--- src/rtl/key_event_queue.sv ---
// Key event queue: rising-edge detects seven key lines and queues the index of
// each pressed key in a small FIFO, flagging any event that had to be thrown away.
module key_event_queue #(
  parameter int DEPTH = 4
) (
  input  logic                     clk,
  input  logic                     rst,
  input  logic [6:0]               key_in,
  input  logic                     rd,
  input  logic                     clr_drop,
  output logic [2:0]               key_code,
  output logic                     key_valid,
  output logic [$clog2(DEPTH):0]   count,
  output logic                     full,
  output logic                     dropped
);

  localparam int AW = $clog2(DEPTH);
  localparam int CW = AW + 1;

  logic [6:0]    keyPrev_q;
  logic [AW-1:0] rdPtr_q, rdPtr_d;
  logic [AW-1:0] wrPtr_q, wrPtr_d;
  logic [CW-1:0] count_q, count_d;
  logic          dropped_q, dropped_d;
  logic [2:0]    mem_q [DEPTH];

  logic [6:0] edges;
  logic       evValid;
  logic       evMulti;
  logic [2:0] evCode;
  logic       popEn;
  logic       pushEn;
  logic       dropNow;

  // Lowest index wins when several keys go down together; the rest count as drops.
  always_comb begin
    edges   = key_in & ~keyPrev_q;
    evValid = |edges;
    evMulti = |(edges & (edges - 7'd1));
    evCode  = 3'd0;
    for (int i = 6; i >= 0; i--) begin
      if (edges[i]) evCode = 3'(i);
    end
  end

  assign key_valid = (count_q != '0);
  assign full      = (count_q == CW'(DEPTH));
  assign count     = count_q;
  assign dropped   = dropped_q;
  assign key_code  = key_valid ? mem_q[rdPtr_q] : 3'b111;

  // A full queue still accepts a new key if the consumer frees a slot on the same edge.
  always_comb begin
    popEn     = rd && key_valid;
    pushEn    = evValid && (!full || popEn);
    dropNow   = evMulti || (evValid && full && !popEn);
    rdPtr_d   = rdPtr_q + AW'(popEn);
    wrPtr_d   = wrPtr_q + AW'(pushEn);
    count_d   = count_q + CW'(pushEn) - CW'(popEn);
    dropped_d = dropped_q;
    if (dropNow) begin
      dropped_d = 1'b1;
    end else if (clr_drop) begin
      dropped_d = 1'b0;
    end
  end

  // keyPrev resets to all-ones so keys held through reset release stay silent.
  always_ff @(posedge clk or posedge rst) begin
    if (rst) begin
      keyPrev_q <= 7'h7F;
      rdPtr_q   <= '0;
      wrPtr_q   <= '0;
      count_q   <= '0;
      dropped_q <= 1'b0;
      for (int i = 0; i < DEPTH; i++) begin
        mem_q[i] <= 3'd0;
      end
    end else begin
      keyPrev_q <= key_in;
      rdPtr_q   <= rdPtr_d;
      wrPtr_q   <= wrPtr_d;
      count_q   <= count_d;
      dropped_q <= dropped_d;
      if (pushEn) begin
        mem_q[wrPtr_q] <= evCode;
      end
    end
  end

endmodule

--- config.mk ---
export PLATFORM = ihp-sg13g2
export DESIGN_NAME = key_event_queue
export DESIGN_NICKNAME = d
export VERILOG_FILES = /design/src/rtl/key_event_queue.sv
export SDC_FILE = /design/constraint.sdc
export NUM_CORES = 1
export LEC_CHECK = 0
export BUFFER_PORTS_ARGS = -buffer_cell sg13g2_buf_2
export CORE_ASPECT_RATIO = 0.9
export CORE_MARGIN = 24
export CORE_UTILIZATION = 47
export CTS_BUF_LIST = sg13g2_buf_2
export CTS_CLUSTER_DIAMETER = 40
export CTS_CLUSTER_SIZE = 7
export DETAILED_ROUTE_END_ITERATION = 6
export HOLD_SLACK_MARGIN = 0.1
export PLACE_DENSITY = 0.69
export SYNTH_ARGS = -nofsm -noshare
export SYNTH_HDL_FRONTEND = slang
export SYNTH_SLANG_ARGS = --single-unit
--- constraint.sdc ---
create_clock -name clk -period 1.45 [get_ports clk]
set_input_delay 0.145 -clock clk [delete_from_list [all_inputs] [get_ports clk]]
set_output_delay 0.145 -clock clk [all_outputs]
set_load 0.01 [all_outputs]
--- ihp-sg13g2_excerpts/config.mk ---
# Excerpt of ihp-sg13g2/config.mk
# A value set with ?= is a default, which the design's own settings replace.
export DONT_USE_CELLS += \
sg13g2_lgcp_1 \
sg13g2_sighold \
sg13g2_slgcp_1 \
sg13g2_dfrbp_2
export IO_PLACER_V ?= Metal2
export IO_PLACER_H ?= Metal3
export CORE_MARGIN ?= 17.5
export PLACE_DENSITY ?= 0.65
export MIN_ROUTING_LAYER    ?= Metal2
export MAX_ROUTING_LAYER    ?= Metal5
--- ihp-sg13g2_excerpts/tech.lef ---
# Excerpt of ihp-sg13g2/lef/sg13g2_tech.lef
LAYER Metal2
  TYPE ROUTING ;
  DIRECTION VERTICAL ;
  PITCH 0.48 ;
  WIDTH 0.20 ;
END Metal2
LAYER Metal3
  TYPE ROUTING ;
  DIRECTION HORIZONTAL ;
  PITCH 0.42 ;
  WIDTH 0.20 ;
END Metal3
LAYER Metal4
  TYPE ROUTING ;
  DIRECTION VERTICAL ;
  PITCH 0.48 ;
  WIDTH 0.20 ;
END Metal4
LAYER Metal5
  TYPE ROUTING ;
  DIRECTION HORIZONTAL ;
  PITCH 0.42 ;
  WIDTH 0.20 ;
END Metal5
# Excerpt of ihp-sg13g2/lef/sg13g2_stdcell.lef
SITE CoreSite
  CLASS CORE ;
  SIZE 0.48 BY 3.78 ;
END CoreSite
--- ihp-sg13g2_excerpts/setRC.tcl ---
# Excerpt of ihp-sg13g2/setRC.tcl
# kohm/um and pF/um, for estimates until the routed wires are extracted.
set_layer_rc -layer Metal2 -resistance 2.53519E-03 -capacitance 1.69121E-04
set_layer_rc -layer Metal3 -resistance 1.54329E-03 -capacitance 1.82832E-04
set_layer_rc -layer Metal4 -resistance 6.31424E-04 -capacitance 1.66454E-04
set_layer_rc -layer Metal5 -resistance 6.84051E-04 -capacitance 8.57431E-05
set_wire_rc -signal -resistance 2.07259E-03 -capacitance 1.73072E-04
set_wire_rc -clock -resistance 2.48603E-03 -capacitance 1.44812E-04
--- ihp-sg13g2_excerpts/cells.lib ---
/* Excerpt of the cell library that the flow read, with its values unchanged. Cells: for some kinds
   of gate, the type with the most total area after synthesis of run 1. It also covers part of the
   worst setup path after synthesis of run 1. Delay tables are given for some arcs of that path, cut
   to the rows and columns near its slews and loads. Of an arc's conditions, only those that set its
   delay on the path are kept. Everything else is left out. */
/* ihp-sg13g2/lib/sg13g2_stdcell_typ_1p20V_25C.lib */
library (sg13g2_stdcell_typ_1p20V_25C) {
  delay_model : table_lookup;
  capacitive_load_unit (1,pf);
  leakage_power_unit : "1pW";
  time_unit : "1ns";
  voltage_unit : "1V";
  input_threshold_pct_fall : 50;
  input_threshold_pct_rise : 50;
  nom_temperature : 25;
  nom_voltage : 1.2;
  output_threshold_pct_fall : 50;
  output_threshold_pct_rise : 50;
  slew_lower_threshold_pct_fall : 20;
  slew_lower_threshold_pct_rise : 20;
  slew_upper_threshold_pct_fall : 80;
  slew_upper_threshold_pct_rise : 80;
  operating_conditions (sg13g2_stdcell_typ_1p20V_25C) {
    process : 1;
    temperature : 25;
    voltage : 1.2;
  }
  lu_table_template (TIMING_DELAY_7x7ds1) {
    variable_1 : input_net_transition;
    variable_2 : total_output_net_capacitance;
  }
  cell (sg13g2_a22oi_1) {
    area : 10.8486;
    pin (Y) {
      direction : "output";
      function : "!((A1*A2)+(B1*B2))";
      timing () {
        related_pin : "B1";
        timing_sense : negative_unate;
        timing_type : combinational;
        when : "(A1 * !A2)";
        cell_rise (TIMING_DELAY_7x7ds1) {
          index_1 ("0.0186, 0.0966, 0.174");
          index_2 ("0.001, 0.0234, 0.039");
          values ( \
            "0.0570122, 0.189285, 0.279486", \
            "0.0875936, 0.225227, 0.315707", \
            "0.108453, 0.259634, 0.350844" \
          );
        }
      }
    }
    pin (A1) {
      direction : "input";
      capacitance : 0.00310361;
    }
    pin (A2) {
      direction : "input";
      capacitance : 0.00309569;
    }
    pin (B1) {
      direction : "input";
      capacitance : 0.00303787;
    }
    pin (B2) {
      direction : "input";
      capacitance : 0.00301539;
    }
  }
  cell (sg13g2_and4_1) {
    area : 14.5152;
    pin (X) {
      direction : "output";
      function : "(A*B*C*D)";
      timing () {
        related_pin : "C";
        timing_sense : positive_unate;
        timing_type : combinational;
        cell_rise (TIMING_DELAY_7x7ds1) {
          index_1 ("0.174, 0.3294");
          index_2 ("0.001, 0.0234, 0.039");
          values ( \
            "0.185561, 0.270213, 0.315775", \
            "0.219531, 0.307341, 0.353256" \
          );
        }
      }
    }
    pin (A) {
      direction : "input";
      capacitance : 0.00236977;
    }
    pin (B) {
      direction : "input";
      capacitance : 0.00249579;
    }
    pin (C) {
      direction : "input";
      capacitance : 0.00249119;
    }
    pin (D) {
      direction : "input";
      capacitance : 0.00249915;
    }
  }
  cell (sg13g2_buf_8) {
    area : 23.5872;
    pin (X) {
      direction : "output";
      function : "A";
      timing () {
        related_pin : "A";
        timing_sense : positive_unate;
        timing_type : combinational;
        cell_rise (TIMING_DELAY_7x7ds1) {
          index_1 ("0.0186, 0.0966");
          index_2 ("0.001, 0.1872, 0.312");
          values ( \
            "0.0558704, 0.128711, 0.172578", \
            "0.0936785, 0.167695, 0.211413" \
          );
        }
      }
    }
    pin (A) {
      direction : "input";
      capacitance : 0.00856578;
    }
  }
  cell (sg13g2_dfrbpq_1) {
    area : 48.9888;
    cell_leakage_power : 510.516;
    pin (Q) {
      direction : "output";
      function : "IQ";
      timing () {
        related_pin : "CLK";
        timing_sense : non_unate;
        timing_type : rising_edge;
        cell_fall (TIMING_DELAY_7x7ds1) {
          index_1 ("0.0186, 0.0966");
          index_2 ("0.001, 0.0234");
          values ( \
            "0.154285, 0.209118", \
            "0.191894, 0.246853" \
          );
        }
      }
    }
    pin (CLK) {
      direction : "input";
      capacitance : 0.00276968;
    }
    pin (D) {
      direction : "input";
      capacitance : 0.00141962;
    }
    pin (RESET_B) {
      direction : "input";
      capacitance : 0.00508666;
    }
    ff (IQ,IQN) {
      clear : "RESET_B'";
      clocked_on : "CLK";
      next_state : "D";
    }
  }
  cell (sg13g2_inv_1) {
    area : 5.4432;
    cell_leakage_power : 63.0032;
    pin (Y) {
      direction : "output";
      function : "!(A)";
    }
    pin (A) {
      direction : "input";
      capacitance : 0.00286745;
    }
  }
  cell (sg13g2_mux2_1) {
    area : 18.144;
    cell_leakage_power : 246.339;
    pin (X) {
      direction : "output";
      function : "(!S*A0)+(S*A1)";
    }
    pin (A0) {
      direction : "input";
      capacitance : 0.00278055;
    }
    pin (A1) {
      direction : "input";
      capacitance : 0.00288461;
    }
    pin (S) {
      direction : "input";
      capacitance : 0.00505031;
    }
  }
  cell (sg13g2_nand3b_1) {
    area : 12.7008;
    pin (Y) {
      direction : "output";
      function : "!(!A_N*B*C)";
      timing () {
        related_pin : "B";
        timing_sense : negative_unate;
        timing_type : combinational;
        cell_rise (TIMING_DELAY_7x7ds1) {
          index_1 ("0.0186, 0.0966, 0.174");
          index_2 ("0.001, 0.0234");
          values ( \
            "0.0291764, 0.0932452", \
            "0.0570372, 0.136611", \
            "0.0722879, 0.171515" \
          );
        }
      }
    }
    pin (A_N) {
      direction : "input";
      capacitance : 0.00222256;
    }
    pin (B) {
      direction : "input";
      capacitance : 0.00297309;
    }
    pin (C) {
      direction : "input";
      capacitance : 0.00298984;
    }
  }
  cell (sg13g2_nor2_2) {
    area : 10.8864;
    pin (Y) {
      direction : "output";
      function : "!(A+B)";
      timing () {
        related_pin : "B";
        timing_sense : negative_unate;
        timing_type : combinational;
        cell_fall (TIMING_DELAY_7x7ds1) {
          index_1 ("0.0186, 0.0966");
          index_2 ("0.001, 0.0234");
          values ( \
            "0.0197571, 0.0476104", \
            "0.0386333, 0.0870498" \
          );
        }
      }
    }
    pin (A) {
      direction : "input";
      capacitance : 0.00580332;
    }
    pin (B) {
      direction : "input";
      capacitance : 0.00560432;
    }
  }
}
Word-level counts from Yosys, hierarchy flattened
Index checks and enable logic that the tools add are counted.
- register bits after elaboration: 27
- input port bits: 11
- add/subtract/negate cells: 5
- order comparisons: 3
- eq/ne operators: 1
- mux-type cells: 16
- bitwise gates (word level): 5
- reductions and logical operators: 13
- operator list (operator ; number):
    two-way mux 3 bit ; 11
    bitwise AND 7 bit ; 2
    OR reduction 7 bit ; 2
    bitwise mux 12 bit ; 1
    inverter 7 bit ; 1
    subtractor 7 x 1 -> 7 bit, second input constant ; 1
    binary-select mux 3 bit (select 2 bit) ; 1
    demux 3 bit (select 2 bit) ; 1
    >= comparator 3 bit, second input constant ; 2
    inverter 2 -> 3 bit ; 2
    logical AND 1 bit ; 5
    adder 2 x 1 -> 2 bit ; 2
    adder 3 x 1 -> 3 bit ; 1
    equality test 3 bit, second input constant ; 1
    less-than comparator 3 x 1 -> 1 bit, second input constant ; 1
    nonzero test 3 bit ; 1
    subtractor 3 x 1 -> 3 bit ; 1
    logical NOT 1 bit ; 2
    logical OR 1 bit ; 2
    two-way mux 1 bit ; 2
    nonzero test 2 bit ; 1

Depth between registers and ports, before layout
Gate-level depths: netlist of run 1.
- depth after elaboration: 10
- gate-level depth with buffers: 6

Worst setup path after synthesis of run 1
OpenSTA, ideal clock, no wires.
- kind: register to register
- from: reg keyPrev_q[5]
- to: reg mem_q[7] (netlist name)
- setup time: 0.122 ns
- arrival time: 0.939 ns
- required time: 1.328 ns
- setup slack: 0.389 ns
- stages on the path, launching flop included: 7
- clock period less this slack: 1.061 ns
- cells stage by stage: dfrbpq_1 > a22oi_1 > and4_1 > buf_8 > nor2_2 > nand3b_1 > mux2_1
- word-level cells in the longest chain between the ends: 9
- ends and longest elaborated chain (item ; line ; source):
    start: declaration ; 21 ; logic [6:0] keyPrev_q;
    start signal: assignment ; 81 ; keyPrev_q <= key_in;
    inverter 7 bit * ; 38 ; edges = key_in & ~keyPrev_q;
    bitwise AND 7 bit * ; 38 ;
    two-way mux 3 bit (6 in a row) ; 43 ; if (edges[i]) evCode = 3'(i);
    bitwise mux 12 bit ; 87 ; mem_q[wrPtr_q] <= evCode;
    end signal: indexed assignment ; 87 ;
    end: declaration ; 26 ; logic [2:0] mem_q [DEPTH];
Every way passes the cells marked *; elsewhere a longest branch is shown, timed or not.
A chain may end at the register's enable or synchronous reset.

Worst setup path in the final report of run 1
- from: in key_in[2]
- to: reg count_q[2], in the netlist count[2]
- word-level cells in the longest chain between the ends: 5
- ends and longest elaborated chain (item ; line ; source):
    start: declaration ; 8 ; input logic [6:0] key_in,
    bitwise AND 7 bit ; 38 ;
    OR reduction 7 bit ; 39 ; evValid = |edges;
    logical AND 1 bit ; 56 ; pushEn = evValid && (!full || popEn);
    adder 3 x 1 -> 3 bit ; 60 ; count_d = count_q + CW'(pushEn) - CW'(popEn);
    subtractor 3 x 1 -> 3 bit ; 60 ;
    via count_d[2] ; 24 ; logic [CW-1:0] count_q, count_d;
    end signal: assignment ; 84 ; count_q <= count_d;
    end: declaration ; 24 ;
The timed path passes the listed nets, and every way through them passes these cells.

Cells and area after synthesis of run 1, for the excerpt's cell types
- cells by type (cell type ; number ; area (sq um)):
    dfrbpq_1 ; 27 ; 1322.7
    mux2_1 ; 13 ; 235.9
    inv_1 ; 12 ; 65.3
    a22oi_1 ; 4 ; 43.4
    and4_1 ; 2 ; 29.0
    nand3b_1 ; 2 ; 25.4
    buf_8 ; 1 ; 23.6
    nor2_2 ; 1 ; 10.9
    other types (19) ; 57 ; 655.0
    all cells ; 119 ; 2411.2

Worst setup path after synthesis of run 1, arc by arc
OpenSTA, ideal clock, no wires.
- kind: register to register
- launch clock arrival: 0.0000 ns
- arc by arc (cell type ; pins ; edges ; slew at the input (ns) ; fanout ; load capacitance (pF) ; cell delay (ns)):
    dfrbpq_1 ; CLK -> Q ; rise -> fall ; 0.0000 ; 3 ; 0.0087 ; 0.1641
    a22oi_1 ; B1 -> Y ; fall -> rise ; 0.0365 ; 6 ; 0.0182 ; 0.1663
    and4_1 ; C -> X ; rise -> rise ; 0.1896 ; 1 ; 0.0087 ; 0.2182
    buf_8 ; A -> X ; rise -> rise ; 0.0635 ; 6 ; 0.0259 ; 0.0875
    nor2_2 ; B -> Y ; rise -> fall ; 0.0284 ; 4 ; 0.0132 ; 0.0388
    nand3b_1 ; B -> Y ; fall -> rise ; 0.0685 ; 3 ; 0.0153 ; 0.0942
    mux2_1 ; S -> X ; rise -> fall ; 0.0890 ; 1 ; 0.0014 ; 0.1700
- arrival time: 0.9390 ns
- required time: 1.3276 ns
- setup slack: 0.3885 ns

==> results of run 1 <==
-- through the flow --
step | setup slack, ns | area (um2)
3_5_place_dp | 0.302 | 2630
5_1_grt | 0.115 | 2790
6_report | 0.147 | 2790
4_1_cts | 0.152 | 2790
2_1_floorplan | 0.389 | 2410
3_3_place_gp | 0.362 | 2630
-- layout make-up --
type	count	area (um2)
flip-flops and latches	27	1320
repair buffers	35	361
inverters	12	65.3
clock buffers	5	45.4
multi-input cells	78	992
clock inverters	1	5.44
fillers	262	2050
-- registers in the layout, summed over array words and instances, names as in the netlist --
register and count:
count 3, mem_q 12, keyPrev_q 7, dropped 1, rdPtr_q 2, wrPtr_q 2
-- cells by family after synthesis --
kind of cell    synth area share [%]
mux                             14.5
buf+inv                         3.99
simple gates                    17.5
xor+xnor                        3.01
compound gates                  6.16
flops                           54.9
-- where the power goes --
part           total (mW)  switching [mW]  internal [mW]
registers            1.50           0.152           1.35
logic               0.757           0.295          0.462
clock network       0.222           0.151         0.0717
-- worst register-to-register path: stages (launching register included) --
cell,delay (ns)
sg13g2_dfrbpq_1,0.26
sg13g2_inv_1,0.11
sg13g2_nor4_2,0.25
sg13g2_nor2_2,0.12
sg13g2_nand3b_1,0.11
sg13g2_mux2_1,0.18
-- Yosys cell counts (2+ instances only) --
cell and n:
sg13g2_dfrbpq_1 27, sg13g2_mux2_1 13, sg13g2_inv_1 12, sg13g2_nand2_1 8
sg13g2_nand3_1 7, sg13g2_a21oi_1 6, sg13g2_nand4_1 6, sg13g2_a22oi_1 4
sg13g2_o21ai_1 4, sg13g2_xnor2_1 4, sg13g2_and2_1 3, sg13g2_mux4_1 3
sg13g2_nand2b_1 3, sg13g2_or2_1 3, sg13g2_and4_1 2, sg13g2_nand3b_1 2
sg13g2_nor2_1 2
-- worst max path at each step --
stage          slack, ns         to  depth (start not counted)
3_3_place_gp        0.36  mem_q[10]                          6
6_report            0.15   count[2]                          8
5_1_grt             0.11   count[2]                          8
3_5_place_dp        0.30   count[2]                          7
4_1_cts             0.15   count[2]                          8
2_1_floorplan       0.39   mem_q[7]                          6
-- per-layer routing --
metal   wire, um  GRT usage [%]
Metal5         0              0
Metal4       116         0.0952
Metal3      1770           6.23
Metal2      2220           10.5
-- timing repair --
| item | CTS | global route |
|---|---|---|
| hold buffers | 7 | 0 |
| gates resized for setup | 0 | 0 |
| endpoints found under the hold margin | 7 | 0 |
==> metrics.md, run 1 <==
| Metric | Value |
|---|---|
| Distinct cells, synth | `27` |
| Overall fraction of global-route tracks in use | `4.08%` |
| Classification of the worst-slack hold path | `in -> reg` |
| Clk sink count | `27` |
| Most common cell after layout, fill and taps aside | `sg13g2_dfrbpq_1` |
| Bufs on Longest Clock Path | `2` |
| Worst supply voltage drop on vdd | `3.09 mV` |
| Worst path buffer plus inverter count | `3` |
| Top cells by area, synth | `sg13g2_dfrbpq_1 (55%), sg13g2_mux2_1 (9.8%), sg13g2_mux4_1 (4.7%), sg13g2_inv_1 (2.7%), sg13g2_nand4_1 (2.7%)` |
| Number of antenna violations at the first check in global routing | `0` |
| Detail Route Antenna Nets | `0` |
| Root buffer cell | `sg13g2_buf_2` |
| Static Leak | `143 nW` |
| Worst reg2reg setup slack | `0.30 ns` |
| Initial standard-cell utilization of the core | `49.8%` |
| Clock latency on the worst-skew pair | `0.21 ns` |
| Area grow syn2layout | `15.8%` |
| Final clock skew | `0.00397 ns` |
| Number of placed instances with taps included | `145` |
| Cell accounting for the most synthesized area | `sg13g2_dfrbpq_1` |
| Critical Setup Path Class | `in -> reg` |
| RSZ-0062 raised after global routing | `no` |
| Worst Hold Launch | `rd` |
| Critical path data arrival time | `1.40 ns` |
| TritonCTS clock tree | `built` |
| Vias/cell | `6.44` |
| Average routed wire per standard cell | `26.0 um` |
| Number of storage elements in the synthesis netlist | `27` |
| Cell Pwr Density | `888 nW/um2` |
| End of the worst register-to-register path | `mem_q[7]` |
| Number of antenna cells inserted | `0` |
| Outcome | `finished clean` |
| Global-route wire length before repair | `6490 um` |
| Critical Path End Type | `flop` |
| Sum of negative setup slack | `0 ns` |
| Setup-failing EPs final | `0` |
| Relative slew slack | `89.8%` |
| Number of max-capacitance violations reported | `0` |
| Tmin final | `1.30 ns` |
| Share of post-route cells with drive strength above 1 | `19.0%` |
| Total wire length after detailed routing | `4110 um` |
| Worst hold margin | `0.240 ns` |
| Reg-to-reg startpoint | `count[2]` |
| Number of global-route vias before repair | `1,017` |
| Most used flip-flop cell after synthesis | `sg13g2_dfrbpq_1` |
| Largest driver fanout on the critical path | `5` |
| Ordered cell list for the critical path | `dlygate4sd3_1 > buf_2 > a22oi_1 > buf_1 > nand4_1 > nand3b_1 > mux2_1 > nor2_1` |
| Critical Path RT | `1.54 ns` |
| Routability-driven placement congestion ratio | `0.497` |
| Overall power after layout | `2.48 mW` |
| Dominant delay contributor by cell family on the critical path | `buffers and inverters` |
| Max incr delay on CP | `0.36 ns` |
| Master of the slowest instance on the critical path | `sg13g2_dlygate4sd3_1` |
| Filler-free cell count of the finished design | `158` |
| Final cell utilization of the core | `57.7%` |
| Die extent in y | `116 um` |
| Highest-count cells in the layout ignoring fill and taps | `sg13g2_dfrbpq_1 (27), sg13g2_buf_2 (25), sg13g2_inv_1 (13), sg13g2_mux2_1 (13), sg13g2_nand2_1 (8)` |
| Mean instance size in the synthesized netlist | `20.3 um2` |
| Full die area | `14,300 um2` |
| Area share of the largest cell type after synthesis | `54.9%` |
| Area of the core | `4840 um2` |
| Register area share after synthesis | `54.9%` |
| Global route overflow | `0` |
| Syn Nets | `130` |
| DRC violation count after routing | `0` |
| Number of design-rule violations left by the first detailed-router iteration | `148` |
| Tapcells | `0` |
| Peak Freq | `767 MHz` |
| Pins over their fanout limit | `0` |
| # Post-CTS Setup Buffers | `0` |
| CTS Buf Count | `5` |
| Syn Inst Count | `119` |
| # rows | `17` |
| Pin count of the biggest net entering global routing | `9` |
| Die width | `124 um` |
| Worst Hold Depth | `4` |
| PortBufs | `19` |
| Final HPWL from detailed placement | `3230 um` |
| Slew Viols, Final | `0` |
| Clock input transition at the sequential cells of the worst setup and hold paths | `0.08 ns` |
| Worst r2r path cells | `5` |
| Slew at the pin closest to its max-slew limit | `0.256 ns` |
| Cell area after technology mapping | `2410 um2` |
| Tcrit/Tclk final | `89.9%` |
| Hold endpoint | `dropped` |
| Total number of vias | `1,018` |
| Fin nets | `170` |
| Number of endpoints with negative hold slack in the final report | `0` |
| Synthesis warning total | `1` |
| Start point of the critical path | `key_in[2]` |
| Count of H-tree levels built during CTS | `2` |
| I/O pins | `20` |
| Pre-antenna DRT Iters | `4` |
| CP startpoint kind | `primary input` |
Power figures use the tool's default switching activity.
==> run 2, diff against run 1 <==
Clock period 1.45 ns to 1.2 ns, I/O delays scaled along.
==> run 2 against run 1 <==
Cell area is 2.8% higher. Count of clock-buffer cells in the layout stayed put. Core utilization is 1.6 points higher. Sequential cell count stayed put. Worst hold slack worse by 0.050 ns. Combinational power is 31% higher. Sequential power is 19% higher. Critical path depth is 2 lower. Die area stayed put. Worst setup slack worse by 0.062 ns. Register-to-register slack worse by 0.22 ns. Critical path type is now reg -> reg. Largest power group unchanged.
==> metrics.md, run 2 (synthesis gave the netlist of run 1 again) <==
| Metric | Value |
|---|---|
| Tapcells | `0` |
| Max reg flops | `12` |
| Root buffer cell | `sg13g2_buf_2` |
| Global-route wire length before repair | `6800 um` |
| Average routed wire per standard cell | `25.5 um` |
| Total wire length after detailed routing | `4200 um` |
| I/O pins | `20` |
| Sum of negative setup slack | `0 ns` |
| Largest driver fanout on the critical path | `4` |
| Area grow syn2layout | `19.0%` |
| Static Leak | `140 nW` |
| Top register by number of flip-flops | `mem_q` |
| Die width | `124 um` |
| Critical path data arrival time | `1.21 ns` |
| Die extent in y | `116 um` |
| Number of endpoints with negative hold slack in the final report | `0` |
| Slew Viols, Final | `0` |
| Clock input transition at the sequential cells of the worst setup and hold paths | `0.08 ns` |
| Number of antenna violations at the first check in global routing | `0` |
| # rows | `17` |
| Cell Pwr Density | `1060 nW/um2` |
| CTS Buf Count | `5` |
| Highest-count cells in the layout ignoring fill and taps | `sg13g2_dfrbpq_1 (27), sg13g2_buf_2 (26), sg13g2_inv_1 (13), sg13g2_mux2_1 (13), sg13g2_buf_1 (12)` |
| Vias/cell | `6.25` |
| Peak Freq | `896 MHz` |
| Final cell utilization of the core | `59.3%` |
| Bufs on Longest Clock Path | `2` |
| PortBufs | `19` |
| Number of design-rule violations left by the first detailed-router iteration | `89` |
| Area of the core | `4840 um2` |
| Tmin final | `1.12 ns` |
| Overall power after layout | `3.05 mW` |
| Most common cell after layout, fill and taps aside | `sg13g2_dfrbpq_1` |
| Number of max-capacitance violations reported | `0` |
| Clk sink count | `27` |
| Clock latency on the worst-skew pair | `0.21 ns` |
| DRC violation count after routing | `0` |
| Pins over their fanout limit | `0` |
| Share of post-route cells with drive strength above 1 | `20.6%` |
| Number of global-route vias before repair | `1,071` |
| Summed area of non-filler cells in the final layout | `2870 um2` |
| Fin nets | `177` |
| Routability-driven placement congestion ratio | `0.497` |
| Slew at the pin closest to its max-slew limit | `0.274 ns` |
| Initial standard-cell utilization of the core | `49.8%` |
| Count of H-tree levels built during CTS | `2` |
| Full die area | `14,300 um2` |
| Final clock skew | `0.00733 ns` |
| Detail Route Antenna Nets | `0` |
| Number of antenna cells inserted | `0` |
| Critical Path RT | `1.30 ns` |
| Worst supply voltage drop on vdd | `6.15 mV` |
| Final HPWL from detailed placement | `3210 um` |
| Critical Path End Type | `flop` |
| CP startpoint kind | `flop` |
| Pre-antenna DRT Iters | `4` |
| Pin count of the biggest net entering global routing | `9` |
| Global route overflow | `0` |
| Setup-failing EPs final | `0` |
| RSZ-0062 raised after global routing | `yes` |
| Relative slew slack | `89.1%` |
| Total number of vias | `1,032` |
| Critical Setup Path Class | `reg -> reg` |
| TritonCTS clock tree | `built` |
| Classification of the worst-slack hold path | `in -> reg` |
| Post-placement cell area | `2640 um2` |
| Tcrit/Tclk final | `93.0%` |
| Overall fraction of global-route tracks in use | `4.21%` |
| Outcome | `finished clean` |
run 2: cell count changes in the layout (fill, tap and decap cells not counted), sizes merged:
cell / change
buf: +7
run 2: final cells by class:
| class | instances | area (um2) |
|---|---|---|
| fillers | 252 | 1970 |
| clock inverters | 1 | 5.44 |
| flip-flops and latches | 27 | 1320 |
| clock buffers | 5 | 45.4 |
| repair buffers | 42 | 430 |
| inverters | 12 | 65.3 |
| multi-input cells | 78 | 1000 |
run 2: stage by stage:
step / hold slack, ns / cells / setup slack [ns]
2_1_floorplan: 0.171 / 119 / 0.139
3_5_place_dp: 0.252 / 148 / 0.0586
5_1_grt: 0.178 / 165 / -0.0211
3_3_place_gp: 0.249 / 148 / 0.112
6_report: 0.190 / 165 / 0.0845
4_1_cts: 0.177 / 161 / 0.0138
run 2: final timing paths:
check | to | cells past startpoint | slack, ns | start
worst min register to register | mem_q[4] | 1 | 0.33 | mem_q[4]
worst max register to register | mem_q[8] | 6 | 0.08 | keyPrev_q[5]
worst min-delay path | dropped | 3 | 0.19 | key_in[6]
worst max-delay path | mem_q[8] | 6 | 0.08 | keyPrev_q[5]
max in group asynchronous | rdPtr_q[0] | 3 | 0.65 | rst
min in group asynchronous | mem_q[9] | 2 | 0.24 | rst
run 2: routing by layer:
metal / global-route usage [%] / vias up / wire [um]
Metal1: - / 539 / -
Metal2: 10.8 / 478 / 2320
Metal3: 6.50 / 15 / 1810
Metal4: 0 / 0 / 70
Metal5: 0 / - / 0
run 2: where the power goes:
| group | internal (mW) | switching [mW] |
|---|---|---|
| sequential | 1.63 | 0.155 |
| clock | 0.0866 | 0.181 |
| combinational | 0.591 | 0.403 |
| total | 2.31 | 0.740 |
run 2: critical path, cell delays in order (launching register included):
cell	delay, ns
sg13g2_dfrbpq_1	0.21
sg13g2_a22oi_1	0.15
sg13g2_and4_2	0.26
sg13g2_nor2_2	0.07
sg13g2_nand3b_1	0.07
sg13g2_buf_4	0.10
sg13g2_mux2_1	0.15
run 2: timing repair:
action / CTS / global route
endpoints found under the setup margin: 0 / 17
setup buffers: 0 / 4
hold buffers: 7 / 0
resized for setup: 0 / 4
hold endpoints to repair: 7 / 0
==> run 3, diff against run 2 <==
Settings changed: CTS_BUF_LIST sg13g2_buf_2 to sg13g2_buf_2 sg13g2_buf_4 sg13g2_buf_8.
==> run 3 against run 2 <==
Clock skew is 0.0032 ns lower. Sequential power about the same. Critical path depth did not move. Die area is the same. Clock power increased by 28%. Worst hold slack improved by 0.019 ns. Sequential share of layout area decreased by 0.43 points. Power rose by 2.8%. Highest routed layer unchanged. Routed wire length grew 0.98%. First-iteration DRC count is 15% higher. Core utilization increased by 0.56 points. Critical path type unchanged.
==> metrics.md, run 3 (synthesis gave the netlist of run 1 again) <==
| Metric | Value |
|---|---|
| Outcome | `finished clean` |
| Classification of the worst-slack hold path | `in -> reg` |
| Post-placement cell area | `2640 um2` |
| Number of max-capacitance violations reported | `0` |
| Largest driver fanout on the critical path | `4` |
| Critical Path End Type | `flop` |
| Area of the core | `4840 um2` |
| Full die area | `14,300 um2` |
| Relative slew slack | `88.6%` |
| Pins over their fanout limit | `0` |
| Clock input transition at the sequential cells of the worst setup and hold paths | `0.05 ns` |
| Vias/cell | `6.27` |
| CTS Buf Count | `5` |
| Fin nets | `177` |
| Most common cell after layout, fill and taps aside | `sg13g2_dfrbpq_1` |
| Max reg flops | `12` |
| Worst supply voltage drop on vdd | `6.31 mV` |
| Initial standard-cell utilization of the core | `49.8%` |
| Die width | `124 um` |
| Max incr delay on CP | `0.26 ns` |
| Clk sink count | `27` |
| Bufs on Longest Clock Path | `2` |
| Slew at the pin closest to its max-slew limit | `0.286 ns` |
| Highest-count cells in the layout ignoring fill and taps | `sg13g2_dfrbpq_1 (27), sg13g2_buf_2 (21), sg13g2_inv_1 (13), sg13g2_mux2_1 (13), sg13g2_buf_1 (12)` |
| Root buffer cell | `sg13g2_buf_4` |
| Master of the slowest instance on the critical path | `sg13g2_and4_2` |
| Setup-failing EPs final | `0` |
| Static Leak | `139 nW` |
| Overall fraction of global-route tracks in use | `4.24%` |
| I/O pins | `20` |
| DRC violation count after routing | `0` |
| Tapcells | `0` |
| Routability-driven placement congestion ratio | `0.497` |
| Final HPWL from detailed placement | `3210 um` |
| Die extent in y | `116 um` |
| Number of design-rule violations left by the first detailed-router iteration | `102` |
| Dominant delay contributor by cell family on the critical path | `simple AND/OR/NAND/NOR gates` |
| Global route overflow | `0` |
| Ordered cell list for the critical path | `a22oi_1 > and4_2 > nor2_2 > nand3b_1 > buf_4 > mux2_1` |
| Area grow syn2layout | `20.2%` |
| Number of antenna cells inserted | `0` |
| Number of endpoints with negative hold slack in the final report | `0` |
| PortBufs | `19` |
| Critical Setup Path Class | `reg -> reg` |
| Share of post-route cells with drive strength above 1 | `20.6%` |
| RSZ-0062 raised after global routing | `yes` |
| Clock latency on the worst-skew pair | `0.20 ns` |
| Overall power after layout | `3.13 mW` |
| Metal2 WL | `2330 um` |
| TritonCTS clock tree | `built` |
| Number of antenna violations at the first check in global routing | `0` |
| Critical Path RT | `1.28 ns` |
| Global-route wire length before repair | `6810 um` |
| Metal3 layer wire length in the routed design | `1830 um` |
| Critical path data arrival time | `1.19 ns` |
| Pre-antenna DRT Iters | `4` |
| Number of global-route vias before repair | `1,072` |
| Tmin final | `1.11 ns` |
| Metal4 wire len | `83 um` |
| Fillcell total | `250` |
| Count of H-tree levels built during CTS | `2` |
| Total number of vias | `1,034` |
| Pin count of the biggest net entering global routing | `9` |
| CP startpoint kind | `flop` |
| Average routed wire per standard cell | `25.7 um` |
| Filler-free cell count of the finished design | `165` |
| Worst path buffer plus inverter count | `1` |
| Detail Route Antenna Nets | `0` |
| Number of placed instances with taps included | `148` |
| Total wire length after detailed routing | `4250 um` |
| Worst hold margin | `0.209 ns` |
| Summed area of non-filler cells in the final layout | `2900 um2` |
| Top register by number of flip-flops | `mem_q` |
| Final clock skew | `0.00417 ns` |
| Cell Pwr Density | `1080 nW/um2` |
| # rows | `17` |
| Peak Freq | `903 MHz` |
| Slew Viols, Final | `0` |
| Tcrit/Tclk final | `92.3%` |
run 3: metal layers:
layer	up-vias	track usage (%)	part of all wire, %
Metal3	12	6.50	43
Metal2	482	10.8	55
Metal4	0	0.159	2.0
Metal1	540	-	-
Metal5	-	0	0
run 3: path summary, 6_finish.rpt:
| path | start | to | slack [ns] | depth (start not counted) |
|---|---|---|---|---|
| min | key_in[6] | dropped | 0.21 | 3 |
| min reg2reg | mem_q[2] | mem_q[2] | 0.32 | 1 |
| max | keyPrev_q[4] | mem_q[8] | 0.09 | 6 |
| min in group asynchronous | rst | mem_q[0] | 0.25 | 2 |
| max reg2reg | keyPrev_q[4] | mem_q[8] | 0.09 | 6 |
| max in group asynchronous | rst | rdPtr_q[0] | 0.63 | 3 |
run 3: power breakdown:
| group | switching [mW] | internal (mW) |
|---|---|---|
| combinational | 0.402 | 0.591 |
| clock | 0.186 | 0.157 |
| sequential | 0.156 | 1.64 |
| total | 0.744 | 2.38 |
run 3: layout make-up:
type,instances,area [um2],area share [%]
repair buffers,42,430,14.8
clock buffers,5,72.6,2.50
clock inverters,1,5.44,0.188
inverters,12,65.3,2.25
flip-flops and latches,27,1320,45.6
multi-input cells,78,1000,34.6
run 3: repair_timing:
action	in CTS	in global routing
gates resized for setup	0	4
hold endpoints to repair	7	0
setup buffers	0	4
endpoints found under the setup margin	0	16
hold buffers	7	0
run 3: metrics by stage:
stage | worst slack, ns | TNS, ns | utilization (%)
2_1_floorplan | 0.139 | 0 | -
3_5_place_dp | 0.0586 | 0 | 54.5
4_1_cts | 0.0425 | 0 | 58.5
5_1_grt | -0.0145 | -0.0145 | 59.8
6_report | 0.0925 | 0 | 59.8
3_3_place_gp | 0.112 | 0 | 54.5
run 3: tightest hold or removal path: cells and delay by family:
kind                   cells  cell delay (ns)
AO/OA/AOI/OAI              2             0.16
buffers and inverters      1             0.07
